File: config.mk
export PLATFORM = asap7
export DESIGN_NAME = uart_rx
export DESIGN_NICKNAME = d
export VERILOG_FILES = /design/src/rtl/uart_rx.sv
export SDC_FILE = /design/constraint.sdc
export NUM_CORES = 1
export LEC_CHECK = 0
export BUFFER_PORTS_ARGS = -buffer_cell BUFx3_ASAP7_75t_R
export CORE_MARGIN = 2
export CORE_UTILIZATION = 45
export CORNER = BC
export CTS_BUF_LIST = BUFx2_ASAP7_75t_R
export DETAILED_ROUTE_END_ITERATION = 7
export PLACE_DENSITY_LB_ADDON = 0.08
export SLEW_MARGIN = 20
export SYNTH_ARGS = -nofsm -noshare
export SYNTH_HDL_FRONTEND = slang
export SYNTH_SLANG_ARGS = --single-unit
File: constraint.sdc
# times in ps, capacitances in fF
create_clock -name clk -period 280 [get_ports clk]
set_input_delay 42 -clock clk [delete_from_list [all_inputs] [get_ports clk]]
set_output_delay 42 -clock clk [all_outputs]
set_load 5 [all_outputs]
File: src/rtl/uart_rx.sv
// uart_rx: 8N1 UART receiver, half-bit centred sampling, one-entry holding register
// with valid/ready handshake and framing-error/overrun pulses.
module uart_rx #(
  parameter int CLK_FREQ     = 12000000,
  parameter int BAUD         = 115200,
  parameter int CLKS_PER_BIT = CLK_FREQ / BAUD
) (
  input  logic       clk,
  input  logic       reset,
  input  logic       serial_rxd,
  output logic [7:0] rx_data,
  output logic       rx_valid,
  input  logic       rx_ready,
  output logic       frame_err,
  output logic       overrun,
  output logic       busy
);
  localparam int CW = $clog2(CLKS_PER_BIT);
  localparam logic [CW-1:0] HALF = CW'(CLKS_PER_BIT / 2 - 1);
  localparam logic [CW-1:0] FULL = CW'(CLKS_PER_BIT - 1);
  typedef enum logic [2:0] {WAIT_IDLE, IDLE, START, DATA, STOP} state_t;
  state_t state_q, state_d;
  logic [1:0] sync_q;
  logic rxd_s;
  logic [CW-1:0] cnt_q, cnt_d;
  logic [2:0] idx_q, idx_d;
  logic [7:0] sh_q, sh_d, data_q, data_d;
  logic valid_q, valid_d, fe_q, fe_d, ov_q, ov_d;
  assign rxd_s = sync_q[1];
  always_ff @(posedge clk) begin
    if (reset) begin
      sync_q  <= 2'b11;
      state_q <= WAIT_IDLE;
      cnt_q   <= '0;
      idx_q   <= '0;
      sh_q    <= '0;
      data_q  <= '0;
      valid_q <= 1'b0;
      fe_q    <= 1'b0;
      ov_q    <= 1'b0;
    end else begin
      sync_q  <= {sync_q[0], serial_rxd};
      state_q <= state_d;
      cnt_q   <= cnt_d;
      idx_q   <= idx_d;
      sh_q    <= sh_d;
      data_q  <= data_d;
      valid_q <= valid_d;
      fe_q    <= fe_d;
      ov_q    <= ov_d;
    end
  end
  always_comb begin
    state_d = state_q;
    cnt_d   = cnt_q + CW'(1);
    idx_d   = idx_q;
    sh_d    = sh_q;
    data_d  = data_q;
    valid_d = valid_q & ~rx_ready;
    fe_d    = 1'b0;
    ov_d    = 1'b0;
    unique case (state_q)
      WAIT_IDLE: begin
        cnt_d = '0;
        if (rxd_s) state_d = IDLE;
      end
      IDLE: begin
        cnt_d = '0;
        if (!rxd_s) state_d = START;
      end
      START: if (cnt_q == HALF) begin
        cnt_d   = '0;
        idx_d   = '0;
        state_d = rxd_s ? IDLE : DATA;
      end
      DATA: if (cnt_q == FULL) begin
        cnt_d       = '0;
        sh_d[idx_q] = rxd_s;
        idx_d       = idx_q + 3'd1;
        if (idx_q == 3'd7) state_d = STOP;
      end
      STOP: if (cnt_q == FULL) begin
        cnt_d = '0;
        // a full register not drained this cycle keeps its byte; the new one is dropped
        if (!rxd_s) begin
          fe_d    = 1'b1;
          state_d = WAIT_IDLE;
        end else begin
          state_d = IDLE;
          if (valid_q && !rx_ready) ov_d = 1'b1;
          else begin
            data_d  = sh_q;
            valid_d = 1'b1;
          end
        end
      end
      default: state_d = WAIT_IDLE;
    endcase
  end
  assign rx_data   = data_q;
  assign rx_valid  = valid_q;
  assign frame_err = fe_q;
  assign overrun   = ov_q;
  assign busy      = state_q != IDLE;
endmodule
==> results.sh <==
export IMPL_outcome="complete, no violations"
export IMPL_worstMarginPinSlew_ps=129.5
export IMPL_cts_setup_buffers=0
export IMPL_stdcell_area_sq_um=27.45
export IMPL_finalSetupTns_ps=0
export IMPL_crit_chain="OR3x1, OR5x2, OR4x1, NAND2x1, OA211x2"
export IMPL_top_level_ports=16
export IMPL_r2r_slack_ps=37
export IMPL_ys_top_cells_by_count="DFFHQNx1, INVx1, OA211x2, NAND2x1, AND3x1"
export IMPL_drt_pre_antenna_iters=2
export IMPL_place_congestion=0.5168
export IMPL_ant_nets=0
export IMPL_async_reset_ff_share_pct=0
export IMPL_syn_inst=197
export IMPL_port_buffers=15
export IMPL_grt_max_degree=29
export IMPL_fin_worst_skew_ps=3.225
export IMPL_post_cts_resized=0
export IMPL_worst_ep_arrival_time_ps=273
export IMPL_r2r_end="rx_data[7]"
export IMPL_insertion_delay_ps=38
export IMPL_yosysWarnings=1
export IMPL_slowest_delay_ps=64
export IMPL_clkSinkCount=34
export IMPL_wl_per_cell_um=1.641
export IMPL_die_h_um=11.49
export IMPL_grt_pass1_vias=1618
export IMPL_drive_gt1_share_pct=32.69
export IMPL_first_iter_violations=38
export IMPL_postCtsHoldBufs=0
export IMPL_synthDistinctLibCells=33
export IMPL_cts_tree="built"
export IMPL_layout_worst_path_cycle_share_pct=86.87
export IMPL_critPathCapture="rx_data[7]"
export IMPL_finalNetCount=212
export IMPL_ir_worst_vdd_mv=2.372
export IMPL_cpMaxStageDelayCell="OR4x1"
export IMPL_dpl_hpwl_um=313.7
export IMPL_fmax_mhz=4111
export IMPL_leakage_nw=17.59
export IMPL_synth_top_cell_by_area="DFFHQNx1"
export IMPL_rows=27
export IMPL_worst_path_stages=5
export IMPL_globalRouteOverflowTotal=0
export IMPL_ff2ff_path_depth=5
export IMPL_startpoint="cnt_q[0]"
export IMPL_synth_top_area_share_pct=39.28
export IMPL_power_density_mw_per_mm2=14720
export IMPL_hold_viol=0
export IMPL_crit_family="simple AND/OR/NAND/NOR gates"
export IMPL_crit_type="reg2reg"
export IMPL_grtUsageTotal_pct=4.127
export IMPL_ys_flop_type="DFFHQNx1"
export IMPL_syn_nets=201
export IMPL_dieWidth_um=11.49
export IMPL_avgSynthCellArea_sq_um=0.1281
export IMPL_end_kind="flip-flop"
export IMPL_r2r_start="cnt_q[0]"
export IMPL_crit_path_max_fanout=16
export IMPL_crit_buf_inv=0
export IMPL_core_area_sq_um=53.93
export IMPL_wirelength_um=430
export IMPL_place_area_sq_um=26.97
export IMPL_ys_seq_area_share_pct=39.28
export IMPL_startpoint_type="flip-flop"
export IMPL_cts_root_buf="BUFx2"
export IMPL_grt_pass1_wl_um=735
export IMPL_area_growth_pct=8.781
export IMPL_critPathRequiredTime_ps=310
export IMPL_synth_seq_cells=34
export IMPL_synth_area_sq_um=25.24
export IMPL_clk_pin_slew_ps=22
export IMPL_cap_violations=0
export IMPL_numCtsBuffers=5
export IMPL_vias=1678
export IMPL_slew_headroom_pct=59.52
export IMPL_hold_path_class="in2reg"
export IMPL_drc_errors=0
export IMPL_rsz0062_at_grt="false"
export IMPL_viasPerCell=6.405
export IMPL_htree_levels=2
export IMPL_cts_buffer_depth=2
export IMPL_fin_crit_ps=243.2
export IMPL_synth_most_common_cell="DFFHQNx1"
export IMPL_n_antenna_cell=0
export IMPL_design_die_area_sq_um=132.0
export IMPL_finalMaxSlewViolations=0
export IMPL_setup_viol=0
export IMPL_yosys_top_cells_area="DFFHQNx1, OA211x2, NAND2x1"
export IMPL_initial_utilization_pct=46.80
-- final cells by class --
cell class / instances / area (sq um)
Clock buffer: 5 / 0.3645
Fill cell: 296 / 26.48
Inverter: 33 / 1.443
Clock inverter: 2 / 0.1166
Sequential cell: 34 / 9.914
Multi-Input combinational cell: 118 / 12.64
Tap cell: 54 / 1.575
Timing Repair Buffer: 16 / 1.400
-- power breakdown --
part	switching, mW	internal (mW)	total (mW)
logic	0.0550	0.0477	0.103
clock network	0.0605	0.0265	0.0869
registers	0.0182	0.196	0.215
-- per-layer routing --
layer	routed length (um)	GRT usage, %
M4	36	1.910
M2	171	8.690
M7	0	0
M6	0	0
M5	8	1.012
M3	213	8.386
-- layout by cell type, fill, tap and decap left out, types with 5 or more instances in the layout --
cell and n:
BUFx3 16, OR3x1 7, AND2x2 5, NOR2x1 6
NAND2x1 17, DFFHQNx1 34, INVx1 33, OA211x2 20
AND3x1 10, XNOR2x2 5, AO21x1 9, BUFx2 5
-- sequential cells by signal, summed over array words and instances, names as in the netlist --
| name | cells |
|---|---|
| overrun | 1 |
| sh_q | 8 |
| rx_valid | 1 |
| cnt_q | 7 |
| frame_err | 1 |
| sync_q | 2 |
| rx_data | 8 |
| idx_q | 3 |
| state_q | 3 |
-- cells by family (layout without fill, tap and decap cells) --
| kind of cell | Yosys count | in the layout | synth area share [%] |
|---|---|---|---|
| AND/OR/NAND/NOR | 66 | 66 | 25.48 |
| AO/OA/AOI/OAI | 46 | 46 | 20.80 |
| buffers and inverters | 45 | 56 | 10.63 |
| flip-flops | 34 | 34 | 39.28 |
| XOR/XNOR | 6 | 6 | 3.813 |
-- how the worst min path moves through the flow --
stage                          start        end  cells past startpoint
after floorplan            sync_q[0]  sync_q[1]                      1
after global placement     sync_q[0]  sync_q[1]                      1
after detailed placement   sync_q[0]  sync_q[1]                      1
after CTS                 serial_rxd  sync_q[0]                      2
after global routing      serial_rxd  sync_q[0]                      2
final                     serial_rxd  sync_q[0]                      2
-- through the flow --
stage / worst slack, ps / std cells / util [%] / total power [mW] / hold WS (ps)
6_report: 36.77 / 262 / 50.91 / 0.4042 / 15.09
5_1_grt: 28.54 / 262 / 50.91 / 0.4181 / 12.67
4_1_cts: 37.89 / 262 / 50.91 / 0.4073 / 14.16
3_5_place_dp: 34.69 / 255 / 50.01 / 0.3246 / 30.83
3_3_place_gp: 39.84 / 255 / 50.01 / 0.3246 / 30.94
2_1_floorplan: 59.42 / 197 / - / 0.3164 / 30.38
Power figures use the tool's default switching activity.
